### src/rtl/branch_pkg.sv
// Shared opcode and branch-history counter constants for the branch resolve unit.
package branch_pkg;

    localparam logic [4:0] BEQZ = 5'b01100;
    localparam logic [4:0] BNEZ = 5'b01101;
    localparam logic [4:0] BGEZ = 5'b01110;
    localparam logic [4:0] BLTZ = 5'b01111;

    localparam logic [1:0] SNT = 2'b00;
    localparam logic [1:0] WNT = 2'b01;
    localparam logic [1:0] WT  = 2'b10;
    localparam logic [1:0] ST  = 2'b11;

    function automatic logic is_branch(input logic [4:0] op);
        logic hit;
        case (op)
            BEQZ, BNEZ, BGEZ, BLTZ: hit = 1'b1;
            default:                hit = 1'b0;
        endcase
        return hit;
    endfunction

endpackage

### src/rtl/sat_ctr2.sv
// Next-state logic for one 2-bit saturating branch counter (SNT..ST).
module sat_ctr2
    import branch_pkg::*;
(
    input  logic [1:0] cur,
    input  logic       taken,
    output logic [1:0] nxt
);

    // Step toward ST on taken, toward SNT otherwise, never wrapping.
    always_comb begin
        nxt = cur;
        if (taken) begin
            if (cur == ST) begin
                nxt = ST;
            end else begin
                nxt = cur + 2'd1;
            end
        end else begin
            if (cur == SNT) begin
                nxt = SNT;
            end else begin
                nxt = cur - 2'd1;
            end
        end
    end

endmodule

### src/rtl/branch_resolve_unit.sv
// EX-stage branch resolution with a direct-mapped 2-bit BHT and registered flush request.
// Optional statistics counters are enabled with the BRANCH_STATS_EN macro.
module branch_resolve_unit
    import branch_pkg::*;
#(
    parameter int         DATA_W   = 16,
    parameter int         IDX_W    = 4,
    parameter logic [1:0] CTR_INIT = 2'b01
)
(
    input  logic              clk,
    input  logic              rst_n,
    input  logic [IDX_W-1:0]  if_idx,
    output logic              if_pred_taken,
    input  logic              ex_valid,
    input  logic              ex_stall,
    input  logic [4:0]        ex_op,
    input  logic [DATA_W-1:0] ex_rs,
    input  logic [IDX_W-1:0]  ex_idx,
    input  logic              ex_pred_taken,
    output logic              bt,
    output logic              mispredict,
    output logic              br_resolved
`ifdef BRANCH_STATS_EN
    ,
    output logic [15:0]       stat_branches,
    output logic [15:0]       stat_mispred
`endif
);

    localparam int DEPTH = 1 << IDX_W;

    logic [1:0] bht_r [DEPTH];
    logic       zero_s;
    logic       neg_s;
    logic       taken_s;
    logic       resolve_s;
    logic       wrong_s;
    logic [1:0] cur_s;
    logic [1:0] nxt_s;

    assign zero_s = (ex_rs == {DATA_W{1'b0}});
    assign neg_s  = ex_rs[DATA_W-1];

    // Fetch reads the stored counter directly: no bypass from a same-cycle update.
    assign if_pred_taken = bht_r[if_idx][1];

    // Branch condition from the full-width source register.
    always_comb begin
        taken_s = 1'b0;
        case (ex_op)
            BEQZ:    taken_s = zero_s;
            BNEZ:    taken_s = ~zero_s;
            BLTZ:    taken_s = neg_s;
            BGEZ:    taken_s = ~neg_s;
            default: taken_s = 1'b0;
        endcase
    end

    // An instruction seen while mispredict is high sits on the squashed path.
    assign resolve_s = ex_valid & ~ex_stall & is_branch(ex_op) & ~mispredict;
    assign wrong_s   = taken_s ^ ex_pred_taken;
    assign cur_s     = bht_r[ex_idx];

    sat_ctr2 u_sat_ctr2 (
        .cur   (cur_s),
        .taken (taken_s),
        .nxt   (nxt_s)
    );

    // Resolution outputs; bt holds between resolves, the pulses clear.
    always_ff @(posedge clk or negedge rst_n) begin
        if (!rst_n) begin
            bt          <= 1'b0;
            mispredict  <= 1'b0;
            br_resolved <= 1'b0;
        end else if (resolve_s) begin
            bt          <= taken_s;
            mispredict  <= wrong_s;
            br_resolved <= 1'b1;
        end else begin
            mispredict  <= 1'b0;
            br_resolved <= 1'b0;
        end
    end

    // Branch history table: one counter written per resolve.
    always_ff @(posedge clk or negedge rst_n) begin
        if (!rst_n) begin
            for (int i = 0; i < DEPTH; i++) begin
                bht_r[i] <= CTR_INIT;
            end
        end else if (resolve_s) begin
            bht_r[ex_idx] <= nxt_s;
        end else begin
            bht_r[ex_idx] <= cur_s;
        end
    end

`ifdef BRANCH_STATS_EN
    localparam logic [15:0] STAT_MAX = 16'hFFFF;

    logic [15:0] stat_branches_r;
    logic [15:0] stat_mispred_r;

    // Saturating resolve and mispredict counters.
    always_ff @(posedge clk or negedge rst_n) begin
        if (!rst_n) begin
            stat_branches_r <= 16'h0000;
            stat_mispred_r  <= 16'h0000;
        end else if (resolve_s) begin
            if (stat_branches_r != STAT_MAX) begin
                stat_branches_r <= stat_branches_r + 16'd1;
            end else begin
                stat_branches_r <= stat_branches_r;
            end
            if (wrong_s && (stat_mispred_r != STAT_MAX)) begin
                stat_mispred_r <= stat_mispred_r + 16'd1;
            end else begin
                stat_mispred_r <= stat_mispred_r;
            end
        end else begin
            stat_branches_r <= stat_branches_r;
            stat_mispred_r  <= stat_mispred_r;
        end
    end

    assign stat_branches = stat_branches_r;
    assign stat_mispred  = stat_mispred_r;
`endif

endmodule

### config.mk
export PLATFORM = ihp-sg13g2
export DESIGN_NAME = branch_resolve_unit
export DESIGN_NICKNAME = d
export VERILOG_FILES = /design/src/rtl/branch_pkg.sv /design/src/rtl/sat_ctr2.sv /design/src/rtl/branch_resolve_unit.sv
export SDC_FILE = /design/constraint.sdc
export NUM_CORES = 1
export LEC_CHECK = 0
export ABC_AREA = 1
export BUFFER_PORTS_ARGS = -buffer_cell sg13g2_buf_4
export CAP_MARGIN = 40
export CORE_MARGIN = 20
export CORE_UTILIZATION = 58
export DETAILED_ROUTE_END_ITERATION = 7
export PLACE_DENSITY = 0.85
export SLEW_MARGIN = 25
export SYNTH_ARGS = -nofsm -noshare
export SYNTH_HDL_FRONTEND = slang
export SYNTH_SLANG_ARGS = --single-unit
### constraint.sdc
create_clock -name clk -period 1.7 [get_ports clk]
set_clock_uncertainty 0.1 [all_clocks]
set_input_delay 0.34 -clock clk [delete_from_list [all_inputs] [get_ports clk]]
set_output_delay 0.34 -clock clk [all_outputs]
set_load 0.02 [all_outputs]
* Yosys cells after proc, flatten, opt, wreduce, memory -nomap -nowiden
Cells that the tools add are included.
Operators by class: add/subtract/negate cells 2, order comparisons 3, equal/unequal tests 5, muxes and demuxes 18, bitwise operators 10, reduce and logical (&&, ||, !) cells 4
Operators by type and width (count):
- $bwmux 32 | 2
- $mux 32 | 1
- $eq 5x4->1 const B | 4
- $bmux 2 s4 | 2
- $logic_not 16->1 | 1
- $mux 2 | 8
- $ge 5x5->1 const B | 2
- $not 4->5 | 2
- $demux 2 s4 | 1
- $lt 5x1->1 const B | 1
- $not 1->1 | 4
- $pmux 1 s4 | 1
- $reduce_or 4->1 | 1
- $and 1x1->1 | 3
- $mux 1 | 3
- $add 2x1->2 const B | 1
- $eq 2x2->1 const B | 1
- $logic_not 2->1 | 1
- $sub 2x1->2 const B | 1
- $logic_and 1x1->1 | 1
- $xor 1x1->1 | 1
Storage, ports and cells: bits in registers 35, output and inout port bits 4, logic and storage cells 61

* Depth between registers and ports, before layout
Gate-level depths: netlist of the first run.
word-level depth 9, mapped depth 16, gate-level depth less buffers 13

* Cells and area by module
From an unflattened synthesis of the first run, not the netlist that was laid out.
Unflattened totals: cell total of the unflattened synthesis 334, area total of the unflattened synthesis 4131.4 um^2
Modules (own cells, without submodules):
- branch_resolve_unit | times used 1, cells an instance 326, area each 4064.3 um^2
- sat_ctr2 | times used 1, cells an instance 8, area each 67.1 um^2

* Worst setup path before layout of the first run
OpenSTA, ideal clock, no wires.
path type input to output, from in if_idx[2], to out if_pred_taken, data arrival time 1.009 ns, data required time 1.260 ns, slack 0.251 ns, stages on the path 7, path buffers 1, cells stage by stage buf_1 -> inv_1 -> a21oi_1 -> o21ai_1 -> nand3_1 -> and2_1 -> a22oi_1
Between the ends: longest elaborated chain between the ends 4
Ends and longest elaborated chain:
- start, declared | line branch_resolve_unit.sv:13 | input logic [IDX_W-1:0] if_idx,
- $not 4->5 (not written as such) | line branch_resolve_unit.sv:46 | assign if_pred_taken = bht_r[if_idx][1];
- $bmux 2 s4 | line branch_resolve_unit.sv:46
- $mux 2 (not written as such) (2 in series) | line branch_resolve_unit.sv:46
- end, declared | line branch_resolve_unit.sv:14 | output logic if_pred_taken,
Every way passes these cells. The select of a mux whose other input is x is not followed.

* Final worst setup path of the first run
Same ends and word-level chain as after synthesis.

==> out/results.tsv, run 1 <==
metric	value	unit
syn_nets	372	
clk_latency	230	ps
place_ws	-2.00	ps
cts_resized	0	
worstSetupEndpointType	primary output	
total_power	2.16	mW
root_buffer	buf_4	
avgSynthCellArea	13.0	µm²
drive_above_1_share	25.7	%
mappedNetlistArea	4410	µm²
synth-compound-area-share	2.80	%
hold_class	reg2reg	
status	complete, no violations	
cts.path.max_buffers	2	
gp_congestion	0.456	
hp-start	bht_r[23]	
rsz0062_at_grt	no	
num_rows	22	
place_hpwl	6720	µm
leakagePower	160	nW
clkTransAtPathRegs	40	ps
ant_nets	0	
register_area	1710	µm²
vias	2181	
die-width	127	µm
synth-seq-cells	35	
power_density	421	nW/µm²
num_antenna_cells	0	
worstPathArrival	1080	ps
grt_first_pass_wirelength	13200	µm
synthTopCellsByArea	dfrbpq_1 (39%), nand2_1 (12%), nor2_1 (9.2%), nand3_1 (7.0%), inv_1 (4.2%)	
ff2ff_setup_slack	340	ps
fin_crit_sh	89.6	%
grt_overflow_total	0	
wl_metal2	4730	µm
cp-start-kind	input pin	
worst_ep_required_time	1260	ps
drc	0	
setup_viol	0	
worst_pin_slew	230	ps
wl_metal4	205	µm
cts_setup_buffers	0	
boundaryPins	38	
drv_fanout	0	
critical_path_class	in2out	
area_growth	16.2	%
vdd_drop_max	4.18	mV
synthSimpleGateAreaFrac	48.1	%
track_usage	7.33	%
yosysSeqAreaShare	38.9	%
synthMuxAreaShare	0	%
grt_max_degree	9	
worstRegToRegCells	12	
fin_nets	432	
start_util	61.0	%
drt_iter0_markers	110	
maxSlewHeadroom	90.8	%
min_path_cells	2	
period_minus_slack	1520	ps
synth_xor_area_share	0	%
synth_top_area_cell	dfrbpq_1	
fill_cells	379	
cts_tree	done	
viasPerCell	5.44	
r2r-start	bht_r[15]	
cts_max_level	3	
crit_path_max_fanout	7	
dieArea	16200	µm²
core_area	7220	µm²
max_freq	657	MHz
die_h	127	µm
rr_endpoint	bht_r[20]	
finalMaxSlewViolations	0	
wl_per_cell	20.6	µm
routed-wl-metal3	3330	µm
multi_input_area	2240	µm²
synth-warning-count	1	
cts_hold_buf	0	
numCtsBuffers	9	
grt_pass1_vias	2183	
synth_top_area_share	38.9	%
whs_endpoint	bht_r[23]	
clock-sinks	35	
numPortBuffers	37	
routed_wl	8260	µm
hold_viol_final	0	
drv_cap	0	
nWellTaps	0	
finalWorstSetupSlack	178	ps
drt_pre_antenna_iters	4	
synthDistinctLibCells	24	
synth_comb_area_leader	simple AND/OR/NAND/NOR gates	
antenna_found_initial	0	
syn_inst	338	
## final cells by class
cell class | count | area share (%)
clock buffers | 9 | 2.55
multi-input cells | 255 | 43.8
clock inverters | 5 | 0.531
repair buffers | 59 | 15.3
inverters | 38 | 4.39
flip-flops and latches | 35 | 33.4
## worst max-delay path, stage by stage
cell,delay (ps)
buf_4,70
buf_1,140
a21oi_1,90
o21ai_1,50
nand3_1,100
and2_1,90
a22oi_1,80
buf_4,120
## where the power goes
part	internal [mW]	switching, mW
registers	1.29	0.0541
clock network	0.203	0.204
logic	0.218	0.191
## registers in the layout, summed over array words and instances, names as in the netlist
signal       cells
bht_r           32
br_resolved      1
bt               1
mispredict       1
## routing by layer
| layer | share of wire [%] | track usage, % |
|---|---|---|
| Metal3 | 40 | 10.6 |
| Metal4 | 2.5 | 0 |
| Metal5 | 0 | 0 |
| Metal2 | 57 | 19.9 |
## worst max-delay path by stage
stage,from,to,slack [ps]
after floorplan,if_idx[2],if_pred_taken,250
after global placement,ex_idx[0],bht_r[24],40
final,if_idx[2],if_pred_taken,180
after detailed placement,ex_idx[0],bht_r[24],-2
after global routing,if_idx[2],if_pred_taken,100
after CTS,if_idx[2],if_pred_taken,170
## placed cells by master, fill, tap and decap left out, types with 13 or more instances in the layout
cell      synthesis  final
nand2_1          74     74
dfrbpq_1         35     35
nand2b_1         15     15
nand2_2          13     13
nor2_1           56     56
nand3_1          34     34
nor2_2           13     13
buf_4             4     47
inv_1            34     39
buf_1             1     16
## through the flow
stage / cell area [µm²] / instances / TNS (ps) / utilization [%] / hold WS [ps]
floorplan: 4410 / 338 / 0 / - / 181
detailed placement: 4970 / 387 / -3.66 / 68.8 / 201
global placement: 4970 / 387 / 0 / 68.8 / 199
global route: 5130 / 401 / 0 / 71.0 / 216
CTS: 5130 / 401 / 0 / 71.0 / 206
finish: 5130 / 401 / 0 / 71.0 / 213
## kinds of logic after synthesis
logic type	Yosys count
buf+inv	48
flops	35
compound gates	13
simple gates	242
## cells in the mapped netlist
master	count
nand2_1	74
nor2_1	56
dfrbpq_1	35
inv_1	34
nand3_1	34
nand2b_1	15
nand2_2	13
nor2_2	13
nor2b_2	10
nor3_2	10
nor2b_1	7
nor3_1	7
a21oi_1	6
o21ai_1	5
buf_4	4
buf_8	3
inv_4	3
and2_1	2
buf_16	2
a21o_1	1
a22oi_1	1
buf_1	1
inv_2	1
nand2b_2	1
(Power assumes the default switching activity.)
==> run 2, diff against run 1 <==
ABC_AREA = 0   (was 1)
==> run 2 against run 1 <==
Against the previous run:
- first-iteration DRC count rose by 40%
- worst hold slack got worse by 10 ps
- die area fell by 2.6%
- maximum frequency fell by 0.80%
==> out/results.tsv, run 2 <==
metric	value	unit
status	complete, no violations	
place_inst	335	
die_h	126	µm
drc	0	
maxSlewHeadroom	86.7	%
fin_crit_sh	90.3	%
clock-sinks	35	
place_ws	-37.4	ps
ys_top_cells_by_count	nor2_1 (38), dfrbpq_1 (35), nor3_1 (20), a221oi_1 (19), inv_1 (19)	
final_cell_count_no_fill	349	
pwr-share-seq	59.5	%
ff2ff_setup_slack	250	ps
synth-warning-count	1	
nWellTaps	0	
post_dp_cell_area	5050	µm²
track_usage	8.56	%
hold_class	reg2reg	
internal_power	1.82	mW
cp-start-kind	input pin	
wl_metal2	4270	µm
start_util	62.9	%
largest_reg_flops	32	
finalWorstSetupSlack	165	ps
drt_iter0_markers	154	
wl_per_cell	26.9	µm
area_growth	22.7	%
fill_cells	274	
boundaryPins	38	
avgSynthCellArea	16.5	µm²
drt_pre_antenna_iters	4	
ant_nets	0	
critical_path_class	in2reg	
clk_latency	230	ps
setup_viol	0	
crit_chain	buf_4 -> buf_8 -> mux2_1 -> nor3_1 -> nor4_2 -> nor2_2 -> o21ai_1 -> buf_2 -> a221oi_1	
leakagePower	136	nW
worst_pin_slew	332	ps
syn_inst	257	
grt_pass1_vias	2345	
power_density	457	nW/µm²
synth_top_area_share	40.4	%
num_rows	21	
mappedNetlistArea	4240	µm²
grt_max_degree	9	
routed-wl-metal3	4360	µm
hold_viol_final	0	
drv_cap	0	
layout_common_cells	buf_4 (46), buf_1 (46), nor2_1 (38)	
worstPathArrival	1510	ps
holdWs	203	ps
routed_wl	9390	µm
wl_metal4	744	µm
total_power	2.38	mW
period_minus_slack	1530	ps
syn_nets	291	
finalInstanceArea	5210	µm²
grt_overflow_total	0	
drive_above_1_share	18.9	%
power_switching	564	µW
fin_nets	380	
numPortBuffers	37	
cts.path.max_buffers	2	
crit_path_max_fanout	8	
synthTopCellsByArea	dfrbpq_1 (40%), mux4_1 (9.9%), a221oi_1 (6.5%), nor2_1 (6.5%), a22oi_1 (4.3%)	
vias	2361	
cp_slowest_stage_delay	170	ps
ys.flop_type	dfrbpq_1	
antenna_found_initial	0	
worstSetupEndpointType	register	
largest_register	bht_r	
p_sw_share	23.7	%
cts_resized	0	
drv_fanout	0	
vdd_drop_max	7.63	mV
yosysMostFrequentCell	nor2_1	
num_antenna_cells	0	
synthDistinctLibCells	32	
rsz0062_at_grt	no	
core_area	6740	µm²
grt_first_pass_wirelength	15000	µm
cts_tree	done	
root_buffer	buf_4	
cts_setup_buffers	0	
dieArea	15800	µm²
clkTransAtPathRegs	40	ps
die-width	126	µm
numCtsBuffers	9	
finalMaxSlewViolations	0	
gp_congestion	0.634	
synth-seq-cells	35	
cts_hold_buf	0	
yosysSeqAreaShare	40.4	%
max_freq	652	MHz
viasPerCell	6.77	
worst_ep_required_time	1680	ps
cts_max_level	3	
synth_top_area_cell	dfrbpq_1	
place_hpwl	7570	µm
comb_power_share	23.3	%
p_clk_share	17.1	%
cp_slowest_cell	nor3_1	
run 2: cell families (layout without fill, tap and decap cells):
kind of cell,after synthesis,in the layout,synth area share [%]
buf+inv,40,132,9.07
simple gates,111,111,23.5
flops,35,35,40.4
mux,16,16,12.0
compound gates,55,55,15.0
run 2: worst max-delay path: cells and delay by family:
family,cells,cell delay (ps)
buffers and inverters,3,340
AO/OA/AOI/OAI,2,270
multiplexers,1,160
AND/OR/NAND/NOR,3,380
run 2: final timing paths:
| check | start | to | depth (start not counted) |
|---|---|---|---|
| worst max register to register | bht_r[27] | bht_r[28] | 7 |
| worst min-delay path | bht_r[22] | bht_r[22] | 2 |
| worst min register to register | bht_r[22] | bht_r[22] | 2 |
| min in group asynchronous | rst_n | mispredict | 1 |
| worst max-delay path | ex_idx[1] | bht_r[0] | 9 |
| max in group asynchronous | rst_n | bht_r[1] | 3 |
run 2: layout make-up:
type	count	area (µm²)	share of cell area [%]
inverters	20	111	2.13
repair buffers	98	1080	20.7
flip-flops and latches	35	1710	32.9
clock inverters	5	27.2	0.523
clock buffers	9	131	2.51
multi-input cells	182	2140	41.2
run 2: metrics by stage:
step | setup TNS, ps | utilization, %
CTS | 0 | 77.2
floorplan | 0 | -
finish | 0 | 77.2
global placement | -25.8 | 74.9
detailed placement | -190 | 74.9
global route | 0 | 77.2
run 2: power groups by stage:
| stage | registers, mW | clock network [mW] | logic, mW |
|---|---|---|---|
| 5_1_grt | 1.43 | 0.445 | 0.599 |
| 4_1_cts | 1.42 | 0.412 | 0.550 |
| 3_5_place_dp | 1.43 | 0 | 0.546 |
| 2_1_floorplan | 1.39 | 0 | 0.355 |
| 3_3_place_gp | 1.42 | 0 | 0.530 |
| 6_report | 1.42 | 0.408 | 0.555 |
run 2: metal layers:
layer   vias to the layer above  part of all wire (%)  GRT usage [%]
Metal2                     1061                    46           20.9
Metal5                        -                 0.053              0
Metal4                        2                   7.9          0.567
Metal3                      129                    46           13.7
Metal1                     1169                     -              -
==> run 3, diff against run 2 <==
CORE_UTILIZATION = 45   (was 58)
PLACE_DENSITY = 0.69   (was 0.85)
==> run 3 against run 2 <==
Against the previous run:
- cell area is 1.8% lower
- combinational power is 4.9% lower
- highest routed layer is now Metal4
- global-route usage is 1.6 points lower
- critical path type unchanged
- flip-flop and latch count stayed put
- largest cell class unchanged
- clock power is 3% higher
==> out/results.tsv, run 3 (synthesized netlist as in run 2, its figures left out) <==
metric	value	unit
cts_max_level	3	
internal_power	1.80	mW
fin_crit_sh	94.4	%
cp_slowest_stage_delay	190	ps
fill_cells	472	
root_buffer	buf_4	
grt_overflow_total	0	
vdd_drop_max	7.20	mV
setup_viol	0	
drt_pre_antenna_iters	4	
clock-sinks	35	
largest_reg_flops	32	
place_inst	329	
power_switching	569	µW
power_density	463	nW/µm²
comb_power_share	22.3	%
grt_first_pass_wirelength	14900	µm
track_usage	6.93	%
total_power	2.37	mW
cts.path.max_buffers	2	
maxSlewHeadroom	90.9	%
finalMaxSlewViolations	0	
crit_buf_inv	3	
cp-start-kind	input pin	
boundaryPins	38	
layout_common_cells	buf_4 (46), buf_1 (45), nor2_1 (38)	
critical_path_class	in2reg	
cts_tree	done	
ant_nets	0	
place_hpwl	7320	µm
crit_path_max_fanout	8	
leakagePower	257	nW
drv_cap	0	
status	complete, no violations	
hold_viol_final	0	
finalSetupTns	0	ps
layout_commonest_cell	buf_4	
period_minus_slack	1610	ps
max_freq	623	MHz
pwr-share-seq	60.0	%
start_util	48.5	%
hold_class	reg2reg	
cp_slowest_cell	buf_1	
viasPerCell	6.46	
cts_resized	0	
crit_chain	buf_4 -> buf_2 -> mux2_1 -> nor3_1 -> nor4_2 -> nor3_2 -> buf_1 -> nor3_1 -> a221oi_1	
worstSetupEndpointType	register	
worstPathArrival	1590	ps
cpMostUsedCell	nor3_1	
grt_pass1_vias	2345	
num_antenna_cells	0	
die_h	137	µm
numPortBuffers	37	
fin_nets	374	
fin_util	58.4	%
drt_iter0_markers	90	
clk_latency	230	ps
clkTransAtPathRegs	50	ps
nWellTaps	0	
routed_wl	9300	µm
antenna_found_initial	0	
drc	0	
drv_fanout	0	
numCtsBuffers	9	
wl_per_cell	27.1	µm
worst_ep_required_time	1680	ps
worst_pin_slew	228	ps
cts_hold_buf	0	
core_area	8750	µm²
num_rows	24	
p_clk_share	17.7	%
crit_family	simple AND/OR/NAND/NOR gates	
final_cell_count_no_fill	343	
drive_above_1_share	17.8	%
place_ws	-103	ps
largest_register	bht_r	
gp_congestion	0.579	
die-width	137	µm
dieArea	18800	µm²
rsz0062_at_grt	no	
cts_setup_buffers	0	
p_sw_share	24.0	%
vias	2217	
area_growth	20.4	%
grt_max_degree	9	
finalWorstSetupSlack	94.9	ps
run 3: tightest hold or removal path, stage by stage (launching register included):
cell and delay (ps):
dfrbpq_1 180, a21oi_1 50, a221oi_1 40
run 3: cell type report:
class	instances	area, µm²	area share (%)
multi-input cells	182	2140	42.0
flip-flops and latches	35	1710	33.5
repair buffers	92	983	19.2
clock buffers	9	131	2.56
inverters	20	111	2.17
clock inverters	5	27.2	0.532
run 3: worst paths after layout:
| path | from | to | slack, ps | cells past startpoint |
|---|---|---|---|---|
| max in group asynchronous | rst_n | bht_r[21] | 820 | 3 |
| min in group asynchronous | rst_n | bht_r[0] | 210 | 1 |
| worst max-delay path | ex_idx[1] | bht_r[4] | 90 | 9 |
| worst min register to register | bht_r[14] | bht_r[14] | 200 | 2 |
| worst min-delay path | bht_r[14] | bht_r[14] | 200 | 2 |
| worst max register to register | bht_r[27] | bht_r[4] | 190 | 7 |
run 3: metrics by stage:
stage / hold WS (ps) / area [µm²]
6_report: 200 / 5110
5_1_grt: 189 / 5110
4_1_cts: 199 / 5110
3_5_place_dp: 184 / 4950
3_3_place_gp: 184 / 4950
2_1_floorplan: 165 / 4240
run 3: power groups by stage:
| stage | combinational (mW) | clock (mW) | sequential, mW |
|---|---|---|---|
| after floorplan | 0.355 | 0 | 1.39 |
| after global placement | 0.509 | 0 | 1.43 |
| after detailed placement | 0.523 | 0 | 1.43 |
| after CTS | 0.524 | 0.423 | 1.42 |
| after global routing | 0.574 | 0.459 | 1.44 |
| final | 0.528 | 0.420 | 1.42 |
run 3: layer usage:
layer | track usage [%] | wire length, µm | vias to the layer above
Metal3 | 11.7 | 4450 | 35
Metal5 | 0 | 0 | -
Metal2 | 16.5 | 4670 | 1025
Metal4 | 0 | 173 | 0
Metal1 | - | - | 1157
